==> src/rtl/mycpu_pkg.sv <==
// Shared load-path types for the mycpu core: access sizes, load modes, queue entry layout.
// LOAD_ALIGN_MERGE_EN adds the stored old register value to each entry and legalises LWL/LWR.
package mycpu_pkg;

    typedef enum logic [1:0] {
        MSIZE1 = 2'd0,
        MSIZE2 = 2'd1,
        MSIZE4 = 2'd2,
        MSIZE8 = 2'd3
    } msize_t;

    typedef enum logic [1:0] {
        NORMAL = 2'd0,
        LWL    = 2'd1,
        LWR    = 2'd2
    } load_mode_t;

    typedef struct packed {
        msize_t     msize;
        logic       sig;
        load_mode_t mode;
        logic [31:0] addr;
    } memory_args_t;

    localparam int LQ_MAX_DATA_W = 64;

    typedef struct packed {
        memory_args_t              args;
        logic [4:0]                dst;
`ifdef LOAD_ALIGN_MERGE_EN
        logic [31:0]               old;
`endif
        logic [LQ_MAX_DATA_W-1:0]  data;
        logic                      done;
    } lq_entry_t;

    // Misaligned or unsupported request for a memory port of width data_w.
    function automatic logic lq_illegal(input memory_args_t a, input int data_w);
        logic bad;
        bad = 1'b0;
        case (a.mode)
            NORMAL: begin
                case (a.msize)
                    MSIZE1:  bad = 1'b0;
                    MSIZE2:  bad = a.addr[0];
                    MSIZE4:  bad = |a.addr[1:0];
                    MSIZE8:  bad = (|a.addr[2:0]) || (data_w == 32'sd32);
                    default: bad = 1'b1;
                endcase
            end
`ifdef LOAD_ALIGN_MERGE_EN
            LWL, LWR: bad = 1'b0;
`else
            LWL, LWR: bad = 1'b1;
`endif
            default: bad = 1'b1;
        endcase
        return bad;
    endfunction

endpackage

==> src/rtl/load_lane_extract.sv <==
// Combinational lane select, sign/zero extension and (with LOAD_ALIGN_MERGE_EN) LWL/LWR merge
// of a raw memory beat into a 32-bit writeback value.
module load_lane_extract
    import mycpu_pkg::*;
#(
    parameter int DATA_W = 32
) (
    input  memory_args_t               args,
    input  logic [31:0]                old,
    input  logic [LQ_MAX_DATA_W-1:0]   raw,
    output logic [31:0]                out
);

    logic [31:0] word_s;
    logic [31:0] lane_s;
    logic [4:0]  shift_s;
    logic        unused_s;

    // A 64-bit beat carries two words; addr[2] picks which one the load targets.
    assign word_s   = ((DATA_W == 32'sd64) && args.addr[2]) ? raw[63:32] : raw[31:0];
    assign shift_s  = {args.addr[1:0], 3'b000};
    assign lane_s   = word_s >> shift_s;
    assign unused_s = ^{args.addr[31:3], old};

`ifdef LOAD_ALIGN_MERGE_EN
    logic [31:0] mask_s;
`endif

    // Build the writeback value for the access size / mode.
    always_comb begin
        out = word_s;
`ifdef LOAD_ALIGN_MERGE_EN
        mask_s = 32'h0000_0000;
`endif
        case (args.mode)
            NORMAL: begin
                case (args.msize)
                    MSIZE1:  out = {{24{args.sig & lane_s[7]}}, lane_s[7:0]};
                    MSIZE2:  out = {{16{args.sig & lane_s[15]}}, lane_s[15:0]};
                    MSIZE4:  out = word_s;
                    MSIZE8:  out = word_s;
                    default: out = word_s;
                endcase
            end
`ifdef LOAD_ALIGN_MERGE_EN
            // Memory bytes o..0 land in the top of the register; the rest keeps old.
            LWL: begin
                mask_s = 32'hFFFF_FFFF << (5'd24 - shift_s);
                out    = ((word_s << (5'd24 - shift_s)) & mask_s) | (old & ~mask_s);
            end
            LWR: begin
                mask_s = 32'hFFFF_FFFF >> shift_s;
                out    = (lane_s & mask_s) | (old & ~mask_s);
            end
`endif
            default: out = word_s;
        endcase
    end

endmodule

==> src/rtl/load_align_queue.sv <==
// In-order load queue: holds outstanding loads, matches memory beats in order and writes back
// aligned/extended data. Build macro LOAD_ALIGN_MERGE_EN enables LWL/LWR merging with req_old.
module load_align_queue
    import mycpu_pkg::*;
#(
    parameter int DATA_W = 32,
    parameter int DEPTH  = 4
) (
    input  logic              clk,
    input  logic              reset,
    input  logic              req_valid,
    output logic              req_ready,
    input  memory_args_t      req_args,
    input  logic [4:0]        req_dst,
    input  logic [31:0]       req_old,
    output logic              req_illegal,
    input  logic              resp_valid,
    input  logic [DATA_W-1:0] resp_data,
    output logic              out_valid,
    input  logic              out_ready,
    output logic [31:0]       out_data,
    output logic [4:0]        out_dst,
    output logic              stray_resp
);

    localparam int PW = $clog2(DEPTH);
    localparam int CW = PW + 1;
    localparam logic [PW-1:0] PTR_ONE  = PW'(1'b1);
    localparam logic [CW-1:0] CNT_FULL = CW'(DEPTH);

    lq_entry_t   entries_r [DEPTH];
    logic [PW-1:0] head_r;
    logic [PW-1:0] tail_r;
    logic [PW-1:0] resp_ptr_r;
    logic [CW-1:0] count_r;
    logic [CW-1:0] pend_r;
    logic          stray_r;

    logic          push_s;
    logic          pop_s;
    logic          resp_hit_s;
    logic          out_valid_s;
    logic [31:0]   head_old_s;
    logic [31:0]   ext_s;

    assign req_illegal = lq_illegal(req_args, DATA_W);
    assign req_ready   = (count_r != CNT_FULL);
    assign push_s      = req_valid && req_ready && !req_illegal;
    assign resp_hit_s  = resp_valid && (pend_r != {CW{1'b0}});
    assign out_valid_s = (count_r != {CW{1'b0}}) && entries_r[head_r].done;
    assign pop_s       = out_valid_s && out_ready;

`ifdef LOAD_ALIGN_MERGE_EN
    assign head_old_s = entries_r[head_r].old;
`else
    assign head_old_s = 32'h0000_0000;
`endif

    load_lane_extract #(
        .DATA_W (DATA_W)
    ) u_extract (
        .args (entries_r[head_r].args),
        .old  (head_old_s),
        .raw  (entries_r[head_r].data),
        .out  (ext_s)
    );

    // Head fields are frozen while done, so gating by out_valid keeps the output stable and zero otherwise.
    assign out_valid  = out_valid_s;
    assign out_data   = out_valid_s ? ext_s : 32'h0000_0000;
    assign out_dst    = out_valid_s ? entries_r[head_r].dst : 5'd0;
    assign stray_resp = stray_r;

    // Queue storage, pointers, occupancy and the sticky stray-response flag.
    always_ff @(posedge clk or posedge reset) begin
        if (reset) begin
            head_r     <= {PW{1'b0}};
            tail_r     <= {PW{1'b0}};
            resp_ptr_r <= {PW{1'b0}};
            count_r    <= {CW{1'b0}};
            pend_r     <= {CW{1'b0}};
            stray_r    <= 1'b0;
            for (int i = 0; i < DEPTH; i++) begin
                entries_r[i] <= '0;
            end
        end else begin
            if (push_s) begin
                entries_r[tail_r].args <= req_args;
                entries_r[tail_r].dst  <= req_dst;
`ifdef LOAD_ALIGN_MERGE_EN
                entries_r[tail_r].old  <= req_old;
`endif
                entries_r[tail_r].done <= 1'b0;
                tail_r <= tail_r + PTR_ONE;
            end
            // A pending entry never shares its slot with the tail, so push and response cannot collide.
            if (resp_hit_s) begin
                entries_r[resp_ptr_r].data <= LQ_MAX_DATA_W'(resp_data);
                entries_r[resp_ptr_r].done <= 1'b1;
                resp_ptr_r <= resp_ptr_r + PTR_ONE;
            end
            if (pop_s) begin
                head_r <= head_r + PTR_ONE;
            end
            if (resp_valid && !resp_hit_s) begin
                stray_r <= 1'b1;
            end
            count_r <= count_r + CW'(push_s) - CW'(pop_s);
            pend_r  <= pend_r + CW'(push_s) - CW'(resp_hit_s);
        end
    end

`ifndef LOAD_ALIGN_MERGE_EN
    logic unused_s;
    assign unused_s = ^req_old;
`endif

endmodule

==> config.mk <==
export PLATFORM = asap7
export DESIGN_NAME = load_align_queue
export DESIGN_NICKNAME = d
export VERILOG_FILES = /design/src/rtl/mycpu_pkg.sv /design/src/rtl/load_lane_extract.sv /design/src/rtl/load_align_queue.sv
export SDC_FILE = /design/constraint.sdc
export NUM_CORES = 1
export LEC_CHECK = 0
export ABC_CLOCK_PERIOD_IN_PS = 540
export BUFFER_PORTS_ARGS = -buffer_cell BUFx2_ASAP7_75t_R
export CORE_MARGIN = 1
export CORE_UTILIZATION = 50
export CORNER = BC
export DETAILED_ROUTE_END_ITERATION = 16
export PLACE_DENSITY = 0.72
export SLEW_MARGIN = 20
export SYNTH_ARGS = -nofsm -noshare
export SYNTH_HDL_FRONTEND = slang
export SYNTH_SLANG_ARGS = --single-unit
==> constraint.sdc <==
# times in ps, capacitances in fF
create_clock -name clk -period 540 [get_ports clk]
set_input_delay 108 -clock clk [delete_from_list [all_inputs] [get_ports clk]]
set_output_delay 108 -clock clk [all_outputs]
set_load 3 [all_outputs]
==> results of run 1 <==
-- worst max-delay path: stages (launching register included) --
cell and delay (ps):
DFFASRHQNx1 55, BUFx6f 27, NAND2x1 18, OA211x2 46, NOR2x2 36, OA21x2 25
AO221x2 45, OA211x2 31, BUFx2 18
-- registers in the layout, indices dropped and copies added, names as in the netlist --
register    flops
entries_r     180
count_r         3
pend_r          3
head_r          2
resp_ptr_r      2
tail_r          2
stray_resp      1
-- routing by layer --
layer	share of wire, %	wire length, um	GRT usage, %	up-vias
M7	0	0	0	-
M1	-	-	-	4062
M6	0	0	0	0
M5	2.5	79	2.54	2
M2	40	1270	25.3	6069
M3	46	1440	18.1	632
M4	11	343	2.65	59
-- stage by stage --
step | utilization, % | hold WS (ps) | area [sq um] | cells
final | 57.0 | 37.4 | 178 | 1511
after detailed placement | 54.9 | 37.5 | 172 | 1472
after CTS | 56.4 | 37.6 | 177 | 1503
after global routing | 57.0 | 38.8 | 178 | 1511
after global placement | 54.9 | 37.1 | 172 | 1472
after floorplan | - | 35.8 | 168 | 1330
-- final cells by class --
class,count,area share [%]
clock buffers,23,2.25
flip-flops and latches,193,41.1
repair buffers,108,5.26
tie cells,193,4.74
well taps,130,2.13
inverters,100,2.50
multi-input cells,756,41.7
clock inverters,8,0.384
-- kinds of logic (layout without fill, tap and decap cells) --
logic type,count (synthesis),count (layout),share of synthesized area (%)
XOR/XNOR,13,13,1.31
buffers and inverters,189,239,7.70
flip-flops,193,193,45.8
AND/OR/NAND/NOR,376,377,21.0
AO/OA/AOI/OAI,364,364,23.9
adder cells (fa/ha/maj),2,2,0.256
other,1,193,0.0274
-- placed cells by master, fill, tap and decap left out, types with 3 or more instances in the layout --
master	netlist	layout
NOR2x1	148	149
NAND2x1	149	149
INVx4	0	5
OR3x1	6	6
XOR2x2	3	3
OR4x1	19	19
DFFASRHQNx1	193	193
TIEHIx1	1	193
OA21x2	74	74
BUFx10	0	16
OA211x2	124	124
AND3x1	15	13
AO31x2	7	7
OR2x2	21	21
INVx3	1	4
AND2x2	14	14
BUFx16f	0	4
AO21x1	143	143
XNOR2x2	10	10
BUFx2	63	93
BUFx6f	5	5
INVx1	98	97
OAI21x1	11	11
BUFx3	11	10
-- power breakdown --
part           internal (mW)  leakage, nW  switching (mW)  total (mW)
Clock                  0.210         4.19           0.198       0.408
Sequential             0.899         22.7           0.206        1.11
Combinational           1.22         61.1            1.17        2.39
-- path summary, 6_finish.rpt --
kind / startpoint / endpoint / slack, ps
setup / recovery: head_r[0] / out_data[12] / 20
hold / removal: stray_resp / stray_resp / 37
setup reg to reg: head_r[0] / count_r[2] / 173
hold reg to reg: stray_resp / stray_resp / 37
max in group asynchronous: reset / entries_r[228] / 358
min in group asynchronous: reset / count_r[0] / 60
==> flow_summary.ini, run 1 <==
[outcome]
status = completed

[route]
drtPass1Iterations = 4
drt_iter0_markers = 324
avgRoutedWirePerCell_um = 2.07
route.detailed.drc = 0
via_per_inst = 7.16
ant_nets = 0
vias = 10800
wirelength_um = 3130

[timing]
finalCritPeriodShare_pct = 96.3
finalSetupViolCount = 0
rsz0062_at_grt = false
slew_violations = 0
layout_setup_ws_ps = 19.9
slew_headroom_pct = 41.1
hold_violations = 0
finalClockSkew_ps = 6.80
tightest_slew_ps = 189
fmax_mhz = 1920
fin_setup_tns_ps = 0
fin_crit_ps = 520

[power_and_ir_drop]
power.leakage_nw = 88.0
power_density_nw_per_um2 = 21900
power_mw = 3.90
vdd_ir_drop_max_mv = 5.41

[cells_and_area]
drive_above_1_share_pct = 29.1
nNetsFinal = 1482
multi_input_area_sq_um = 74.3
area_growth_pct = 11.6
regArea_sq_um = 73.2
fillerInstances = 1703
antenna_cells = 0

[synth]
async_flop_share_pct = 100
synth_common_cells = DFFASRHQNx1, NAND2x1, NOR2x1, AO21x1, OA211x2
yosysTopAreaCellShare_pct = 45.8
synth_warnings = 1
yosysMostFrequentCell = DFFASRHQNx1
synthTopCellsByArea = DFFASRHQNx1, OA211x2, NAND2x1, NOR2x1, AO21x1
synth.distinct_cells = 32
ys_ff_latch = 193
ys.flop_type = DFFASRHQNx1
yosysSeqAreaShare_pct = 45.8
syn_area_per_cell_sq_um = 0.140
yosysTopAreaCell = DFFASRHQNx1
syn-instance-count = 1138
synth_area_sq_um = 160

[clock_network]
cts_root_buf = BUFx4
htreeDepth = 4
ctsLongestPathBuffers = 2
cts_resized = 0
cts_tree = built
cts_setup_buffers = 0
ctsHoldBuffers = 0
cts_made_buffers = 17
clock_latency_ps = 66
path_clk_slew_ps = 17
cts_num_sinks = 193

[floorplan]
initial_core_util_pct = 51.1
ios = 152
die_h_um = 19.9
die_area_sq_um = 395
std_cell_rows = 65
die_w_um = 19.9
core_area_sq_um = 313

[global_route]
grt_pass1_wl_um = 4940
grt_pass1_vias = 9555
track_usage_pct = 9.84
grt_max_degree = 66
overflow = 0

[place]
place_ws_ps = 78.2
dp_hpwl_um = 2030
io_buffers = 89
place_congestion = 0.554

[worst_setup_path]
cp.required_ps = 432
crit_fanout = 61
worstRegToRegCells = 9
cp-start-kind = register
cp-end-kind = output port
cp_data_arrival_time_ps = 412
path_class = reg2out

[hold_path]
min_path_cells = 1
hold_class = reg2reg

[job]
drv_cap = 0
Note: power is estimated with default switching activity, not from simulation.
==> run 2: changes to the inputs <==
- PLACE_DENSITY: 0.72 -> 0.7
==> run 2 against run 1 <==
Against the previous run: cell count is 0.79% lower; combinational power hardly changed; clock skew is 2.5 ps lower; cell area is 1.0% lower; largest cell class unchanged; clock power is 2% higher; register-to-register slack hardly changed; via count is 2.2% lower; die area stayed put; fmax is 1.5% lower.
==> flow_summary.ini, run 2 (same netlist as run 1, synthesis figures left out) <==
[global_route]
grt_max_degree = 121
overflow = 0
grt_pass1_wl_um = 4870
track_usage_pct = 9.63
grt_pass1_vias = 9569

[floorplan]
die_area_sq_um = 395
die_h_um = 19.9
initial_core_util_pct = 51.1
die_w_um = 19.9
std_cell_rows = 65
core_area_sq_um = 313
ios = 152

[power_and_ir_drop]
vdd_ir_drop_max_mv = 7.54
power.leakage_nw = 86.0
power_density_nw_per_um2 = 22100

[clock_network]
cts_resized = 0
ctsHoldBuffers = 0
cts_tree = built
cts_made_buffers = 17
clock_latency_ps = 64
htreeDepth = 4
path_clk_slew_ps = 15
cts_num_sinks = 193
cts_root_buf = BUFx4
ctsLongestPathBuffers = 2
cts_setup_buffers = 0

[route]
route.detailed.drc = 0
avgRoutedWirePerCell_um = 2.03
wirelength_um = 3050
via_per_inst = 7.06
drt_iter0_markers = 338
ant_nets = 0
wl_m2_um = 1250
wl_m3_um = 1390
routed-wl-m4_um = 327
drtPass1Iterations = 4
vias = 10600

[timing]
tightest_slew_ps = 283
hold_violations = 0
finalSetupViolCount = 0
slew_violations = 0
fmax_mhz = 1890
slew_headroom_pct = 11.4
finalClockSkew_ps = 4.28
rsz0062_at_grt = false
holdWs_ps = 38.1
fin_crit_ps = 528
fin_setup_tns_ps = 0
finalCritPeriodShare_pct = 97.8

[worst_setup_path]
path_cells = BUFx6f, AND3x1, AOI211x1, OR4x1, BUFx3, INVx2, OR3x1, OA211x2, BUFx2
cp_data_arrival_time_ps = 420
crit_start = head_r[0]
r2r_slack_ps = 174
cp.required_ps = 432
r2r_end = count_r[2]
slowest_stage = DFFASRHQNx1
cp-start-kind = register
cp-end-kind = output port
worstRegToRegCells = 9
critical-path-top-delay-family = buffers and inverters
crit_fanout = 120
r2r_start = head_r[0]
crit_buf_inv = 4
path_class = reg2out
slowest_delay_ps = 51

[hold_path]
holdPathEnd = stray_resp
hp-start = stray_resp
min_path_cells = 1
hold_class = reg2reg

[place]
dp_hpwl_um = 1960
io_buffers = 89
place_congestion = 0.537

[outcome]
status = completed

[cells_and_area]
regMostFlops = entries_r
largest_reg_flops = 180
area_growth_pct = 10.4
top_regs = entries_r (180), count_r (3), pend_r (3)
nNetsFinal = 1471
antenna_cells = 0
drive_above_1_share_pct = 28.6
final_cell_mix = DFFASRHQNx1, TIEHIx1, NAND2x1, NOR2x1, AO21x1

[job]
drv_cap = 0
## run 2: changes by cell type in the layout (fill, tap and decap cells not counted)
cell,delta
BUFx8,-2
NOR2x1,-1
BUFx16f,-4
INVx4,-5
INVx3,+4
INVx5,+1
BUFx6f,-2
BUFx12,+3
BUFx2,-2
BUFx3,-4
## run 2: report_power, final
group	leakage (nW)	switching, mW	internal, mW
clock	4.44	0.192	0.225
combinational	58.9	1.16	1.21
sequential	22.7	0.206	0.900
total	86.0	1.56	2.34
## run 2: layout make-up
| class | instances | area, sq um |
|---|---|---|
| Sequential cell | 193 | 73.2 |
| Multi-Input combinational cell | 755 | 74.2 |
| Inverter | 100 | 4.45 |
| Clock buffer | 22 | 4.21 |
| Timing Repair Buffer | 98 | 7.45 |
| Tie cell | 193 | 8.44 |
| Clock inverter | 8 | 0.642 |
| Fill cell | 1713 | 136 |
| Tap cell | 130 | 3.79 |
## run 2: how the worst max path moves through the flow
stage | to | slack [ps] | depth (start not counted)
floorplan | count_r[0] | 67 | 1
global placement | out_data[25] | 104 | 8
detailed placement | out_data[20] | 103 | 8
CTS | out_data[20] | 33 | 8
global route | out_data[20] | 15 | 8
finish | out_data[7] | 12 | 9
## run 2: metrics by stage
stage               total power, mW  util, %  cells  area [sq um]  setup slack [ps]
CTS                            3.88     56.4   1499           176              33.4
global placement               3.45     54.8   1469           172               104
floorplan                      3.21        -   1330           168              67.4
global route                   4.03     56.4   1499           176              15.0
detailed placement             3.47     54.8   1469           172               103
finish                         3.89     56.4   1499           176              11.8
## run 2: metal layers
metal  part of all wire (%)  global-route usage, %  up-vias
M1                        -                      -     4038
M2                       41                   24.6     5916
M3                       46                   17.8      568
M4                       11                   2.90       64
M5                      2.6                   2.35        0
M6                        0                      0        0
M7                        0                      0        -
